[src/rtl/seg_pkg.sv]
// Shared types and constants for the seven-segment scan controller.
// Segment vectors are active-low, bit order gfedcba.
package seg_pkg;

    localparam int SEG_A = 0;
    localparam int SEG_B = 1;
    localparam int SEG_C = 2;
    localparam int SEG_D = 3;
    localparam int SEG_E = 4;
    localparam int SEG_F = 5;
    localparam int SEG_G = 6;

    localparam logic [6:0] SEG_OFF = 7'b1111111;
    localparam logic [3:0] AN_OFF  = 4'b1111;

    localparam logic [6:0] HEX_TBL [16] = '{
        7'b1000000, 7'b1111001, 7'b0100100, 7'b0110000,
        7'b0011001, 7'b0010010, 7'b0000010, 7'b1111000,
        7'b0000000, 7'b0010000, 7'b0001000, 7'b0000011,
        7'b1000110, 7'b0100001, 7'b0000110, 7'b0001110
    };

    typedef struct packed {
        logic [15:0] data;
        logic [3:0]  dp;
        logic [3:0]  blank;
    } disp_t;

endpackage

[src/rtl/dec2to4.sv]
// Active-low 2-to-4 decoder; all outputs high when disabled.
module dec2to4 (
    input  logic       en,
    input  logic [1:0] sel,
    output logic [3:0] y
);

    always_comb begin
        y = 4'b1111;
        if (en)
            y[sel] = 1'b0;
    end

endmodule

[src/rtl/seg_scan_ctrl.sv]
// Four-digit multiplexed seven-segment scanner with
// frame-synchronous double-buffered display data.
module seg_scan_ctrl
    import seg_pkg::*;
#(
    parameter int CLK_DIV   = 100000,
    parameter int BLANK_CYC = 1000
) (
    input  logic        clk,
    input  logic        rst,
    input  logic        en,
    input  logic        load,
    input  logic [15:0] data_in,
    input  logic [3:0]  dp_in,
    input  logic [3:0]  blank_in,
    output logic        ack,
    output logic [3:0]  an,
    output logic [6:0]  seg,
    output logic        dp
);

    localparam int CW = (CLK_DIV > 1) ? $clog2(CLK_DIV) : 1;
    localparam logic [CW-1:0] LAST = CW'(CLK_DIV - 1);

    logic [CW-1:0] cnt;
    logic [1:0]    idx;
    logic          tick;
    logic          frame;
    logic          xfer;
    logic          pending;
    logic          in_blank;
    logic          blanking;
    logic [3:0]    nib;
    logic [3:0]    an_nxt;
    disp_t         cap;
    disp_t         shadow;
    disp_t         active;

    assign cap   = '{data: data_in, dp: dp_in, blank: blank_in};
    assign tick  = en && (cnt == LAST);
    assign frame = tick && (idx == 2'd3);
    // Halted display has no frame to wait for, so move data at once.
    assign xfer  = pending && (frame || !en);

    always_ff @(posedge clk) begin
        if (rst) begin
            cnt <= '0;
            idx <= 2'd0;
        end else if (!en) begin
            cnt <= '0;
            idx <= 2'd0;
        end else if (tick) begin
            cnt <= '0;
            idx <= idx + 2'd1;
        end else begin
            cnt <= cnt + CW'(1);
        end
    end

    // A load on a transfer edge keeps pending set for the new data.
    always_ff @(posedge clk) begin
        if (rst) begin
            shadow  <= '0;
            active  <= '0;
            pending <= 1'b0;
            ack     <= 1'b0;
        end else begin
            ack     <= xfer;
            pending <= load || (pending && !xfer);
            if (xfer)
                active <= shadow;
            if (load)
                shadow <= cap;
        end
    end

    generate
        if (BLANK_CYC > 0) begin : g_blank
            localparam logic [CW-1:0] BL = CW'(BLANK_CYC);
            assign in_blank = (cnt < BL);
        end else begin : g_noblank
            assign in_blank = 1'b0;
        end
    endgenerate

    assign blanking = !en || in_blank || active.blank[idx];
    assign nib      = active.data[{idx, 2'b00} +: 4];

    dec2to4 u_dec (
        .en  (!blanking),
        .sel (idx),
        .y   (an_nxt)
    );

    always_ff @(posedge clk) begin
        if (rst) begin
            an  <= AN_OFF;
            seg <= SEG_OFF;
            dp  <= 1'b1;
        end else begin
            an  <= an_nxt;
            seg <= blanking ? SEG_OFF : HEX_TBL[nib];
            dp  <= blanking ? 1'b1 : !active.dp[idx];
        end
    end

endmodule

[config.mk]
export PLATFORM = asap7
export DESIGN_NAME = seg_scan_ctrl
export DESIGN_NICKNAME = d
export VERILOG_FILES = /design/src/rtl/seg_pkg.sv /design/src/rtl/dec2to4.sv /design/src/rtl/seg_scan_ctrl.sv
export SDC_FILE = /design/constraint.sdc
export NUM_CORES = 1
export LEC_CHECK = 0
export BUFFER_PORTS_ARGS = -buffer_cell BUFx4_ASAP7_75t_R
export CELL_PAD_IN_SITES_DETAIL_PLACEMENT = 1
export CELL_PAD_IN_SITES_GLOBAL_PLACEMENT = 2
export CORE_MARGIN = 1
export CORE_UTILIZATION = 43
export CORNER = BC
export CTS_CLUSTER_DIAMETER = 25
export DETAILED_ROUTE_END_ITERATION = 8
export GPL_ROUTABILITY_DRIVEN = 0
export MAX_ROUTING_LAYER = M5
export PLACE_DENSITY_LB_ADDON = 0.1
export SETUP_SLACK_MARGIN = 5.0
export SYNTH_ARGS = -nofsm -noshare
export SYNTH_HDL_FRONTEND = slang
export SYNTH_SLANG_ARGS = --single-unit
[constraint.sdc]
# times in ps, capacitances in fF
create_clock -name clk -period 660 [get_ports clk]
set_input_delay 99 -clock clk [delete_from_list [all_inputs] [get_ports clk]]
set_output_delay 99 -clock clk [all_outputs]
set_load 2 [all_outputs]
==> flow_summary.json <==
{
  "status": "finished clean",
  "hold_ws_ps": 34.8,
  "cp_slowest_stage_delay_ps": 84,
  "max_slew_margin_pct": 42.0,
  "synthAdderAreaFrac_pct": 0.252,
  "rsz0062_at_grt": "false",
  "cap_violations": 0,
  "power.density_nw_per_um2": 6430,
  "fin_setup_tns_ps": 0,
  "grt_usage_pct": 8.65,
  "ctsHtreeMaxLevel": 3,
  "numCtsBuffers": 9,
  "ir_drop_mv": 2.54,
  "synth_comb_area_leader": "compound AO/OA/AOI/OAI gates",
  "postRouteAntennaNets": 0,
  "fp.coreArea_um2": 118,
  "drc_errors": 0,
  "cp_top_family": "flip-flops",
  "finalHoldViolCount": 0,
  "synth_seq_cells": 81,
  "totalWireLength_um": 862,
  "n_fill_cell": 750,
  "ys.warnings.count": 1,
  "initial_core_util_pct": 43.9,
  "synth_top_area_share_pct": 45.4,
  "critPathArrivalTime_ps": 329,
  "p_leak_nw": 36.0,
  "max_freq_mhz": 3470,
  "switching_share_pct": 25.6,
  "required_ps": 700,
  "cts_resized": 0,
  "p_sw_uw": 97.3,
  "tightest_slew_ps": 186,
  "synthToLayoutAreaGrowth_pct": 13.5,
  "cts.path.max_buffers": 2,
  "yosysUniqueCellTypes": 32,
  "clkSlewWorstSetupHoldPaths_ps": 21,
  "path_buf_inv": 1,
  "die_h_um": 13.0,
  "min_path_type": "reg2reg",
  "num-nets-final": 421,
  "clk_latency_ps": 49,
  "dr.pass1.iters": 3,
  "cts_tree": "built",
  "drv_slew": 0,
  "min_period_over_period_pct": 43.7,
  "path_max_fanout": 22,
  "die_x_um": 13.0,
  "cp_cell_sequence": "INVx1, AO211x2, AND2x2, AO221x1, AO21x1",
  "grt_max_degree": 30,
  "finalSetupViolCount": 0,
  "synthTopCellsByArea": "DFFHQNx1 45%, NAND2x1 7.4%, OA211x2 6.7%",
  "drive_above_1_share_pct": 32.9,
  "num_vias": 3194,
  "total_power_uw": 379,
  "synth_compound_area_share_pct": 28.2,
  "cts.sinks": 81,
  "syn_inst": 363,
  "postCtsSetupBuffers": 0,
  "final_common_cell": "DFFHQNx1",
  "startpoint_type": "register",
  "ios": 41,
  "cts_hold_repair.buffers": 0,
  "die-area_um2": 169,
  "syn_nets": 391,
  "synth-xor-area-share_pct": 0.925,
  "synth_area_um2": 52.0,
  "globalRoute.totalOverflow": 0,
  "synth_top_cell_by_area": "DFFHQNx1",
  "p_int_uw": 282,
  "first_iter_violations": 85,
  "avgRoutedWirePerCell_um": 1.80,
  "pwr-share-clk_pct": 37.4,
  "cts-root-buf": "BUFx4",
  "ys_seq_area_share_pct": 45.4,
  "pwr-share-seq_pct": 52.6,
  "diodes": 0,
  "via_per_inst": 6.68,
  "grt_pass1_wl_mm": 1.45,
  "worst_path_max_delay_cell": "DFFHQNx1",
  "final_util_pct": 49.8,
  "numPortBuffers": 40,
  "syn_avg_cell_area_um2": 0.143,
  "combPwrFrac_pct": 9.9,
  "fin_skew_ps": 3.51,
  "layout_common_cells": "81 x DFFHQNx1, 49 x BUFx4, 44 x NAND2x1",
  "synth-simple-area-share_pct": 19.7,
  "critPathKind": "reg2reg",
  "rows": 40,
  "end_kind": "register",
  "dpl.hpwl_um": 621,
  "grt_pass1_vias": 3133,
  "period_minus_slack_ps": 289
}
-- cell usage after synthesis, drive strengths merged --
cell / number
OR4: 2
AND3: 17
AO21: 33
AO32: 2
NAND2: 44
AOI211: 3
AO221: 7
OA31: 1
XNOR2: 1
AO211: 9
BUF: 22
AND2: 16
AO31: 1
AOI22: 3
XOR2: 2
OR3: 12
INV: 24
NOR2: 3
MAJ: 1
OAI21: 4
AND4: 3
OA211: 30
DFFHQN: 81
OR5: 4
AOI21: 26
NAND3: 1
OR2: 11
-- cell families after synthesis --
family	count (synthesis)
buffers and inverters	46
AO/OA/AOI/OAI	119
adder cells (fa/ha/maj)	1
AND/OR/NAND/NOR	113
XOR/XNOR	3
flip-flops	81
-- registers in the layout (all words and copies together) (netlist names) --
signal   flops
an           4
pending      1
seg          7
dp           1
active      24
ack          1
cnt         17
shadow      24
idx          2
-- path summary, 6_finish.rpt --
path / start / end / slack (ps) / cells after the start
setup reg to reg: idx[0] / seg[3] / 371 / 5
setup / recovery: idx[0] / seg[3] / 371 / 5
hold / removal: shadow[22] / active[22] / 35 / 1
hold reg to reg: shadow[22] / active[22] / 35 / 1
-- metrics by stage --
step / cells / setup WS (ps) / cell area, um^2
after floorplan: 363 / 429 / 52.0
after global placement: 462 / 359 / 56.7
after detailed placement: 462 / 358 / 56.7
after CTS: 478 / 373 / 59.0
after global routing: 478 / 362 / 59.0
final: 478 / 371 / 59.0
-- layout make-up --
| cell class | count | area (um^2) | share of cell area, % |
|---|---|---|---|
| clock buffer | 11 | 1.59 | 2.69 |
| timing repair buffer | 41 | 4.17 | 7.07 |
| sequential | 81 | 23.6 | 40.0 |
| tap | 80 | 2.33 | 3.95 |
| inverter | 24 | 1.05 | 1.78 |
| multi-input combinational | 236 | 25.5 | 43.3 |
| clock inverter | 5 | 0.714 | 1.21 |
-- per-layer routing --
layer / global-route usage [%] / vias up / wire length (um)
M1: - / 1343 / -
M2: 16.0 / 1725 / 400
M3: 12.0 / 99 / 398
M4: 1.82 / 27 / 36
M5: 2.89 / 0 / 27
M6: - / 0 / 0
M7: - / - / 0
-- power by group through the flow --
stage	Clock, mW	Sequential [mW]	Combinational, mW
after floorplan	0	0.206	0.0312
after global placement	0	0.207	0.0376
after detailed placement	0	0.207	0.0379
after CTS	0.145	0.200	0.0380
after global routing	0.150	0.200	0.0398
final	0.142	0.200	0.0377
Note: power is estimated with default switching activity, not from simulation.
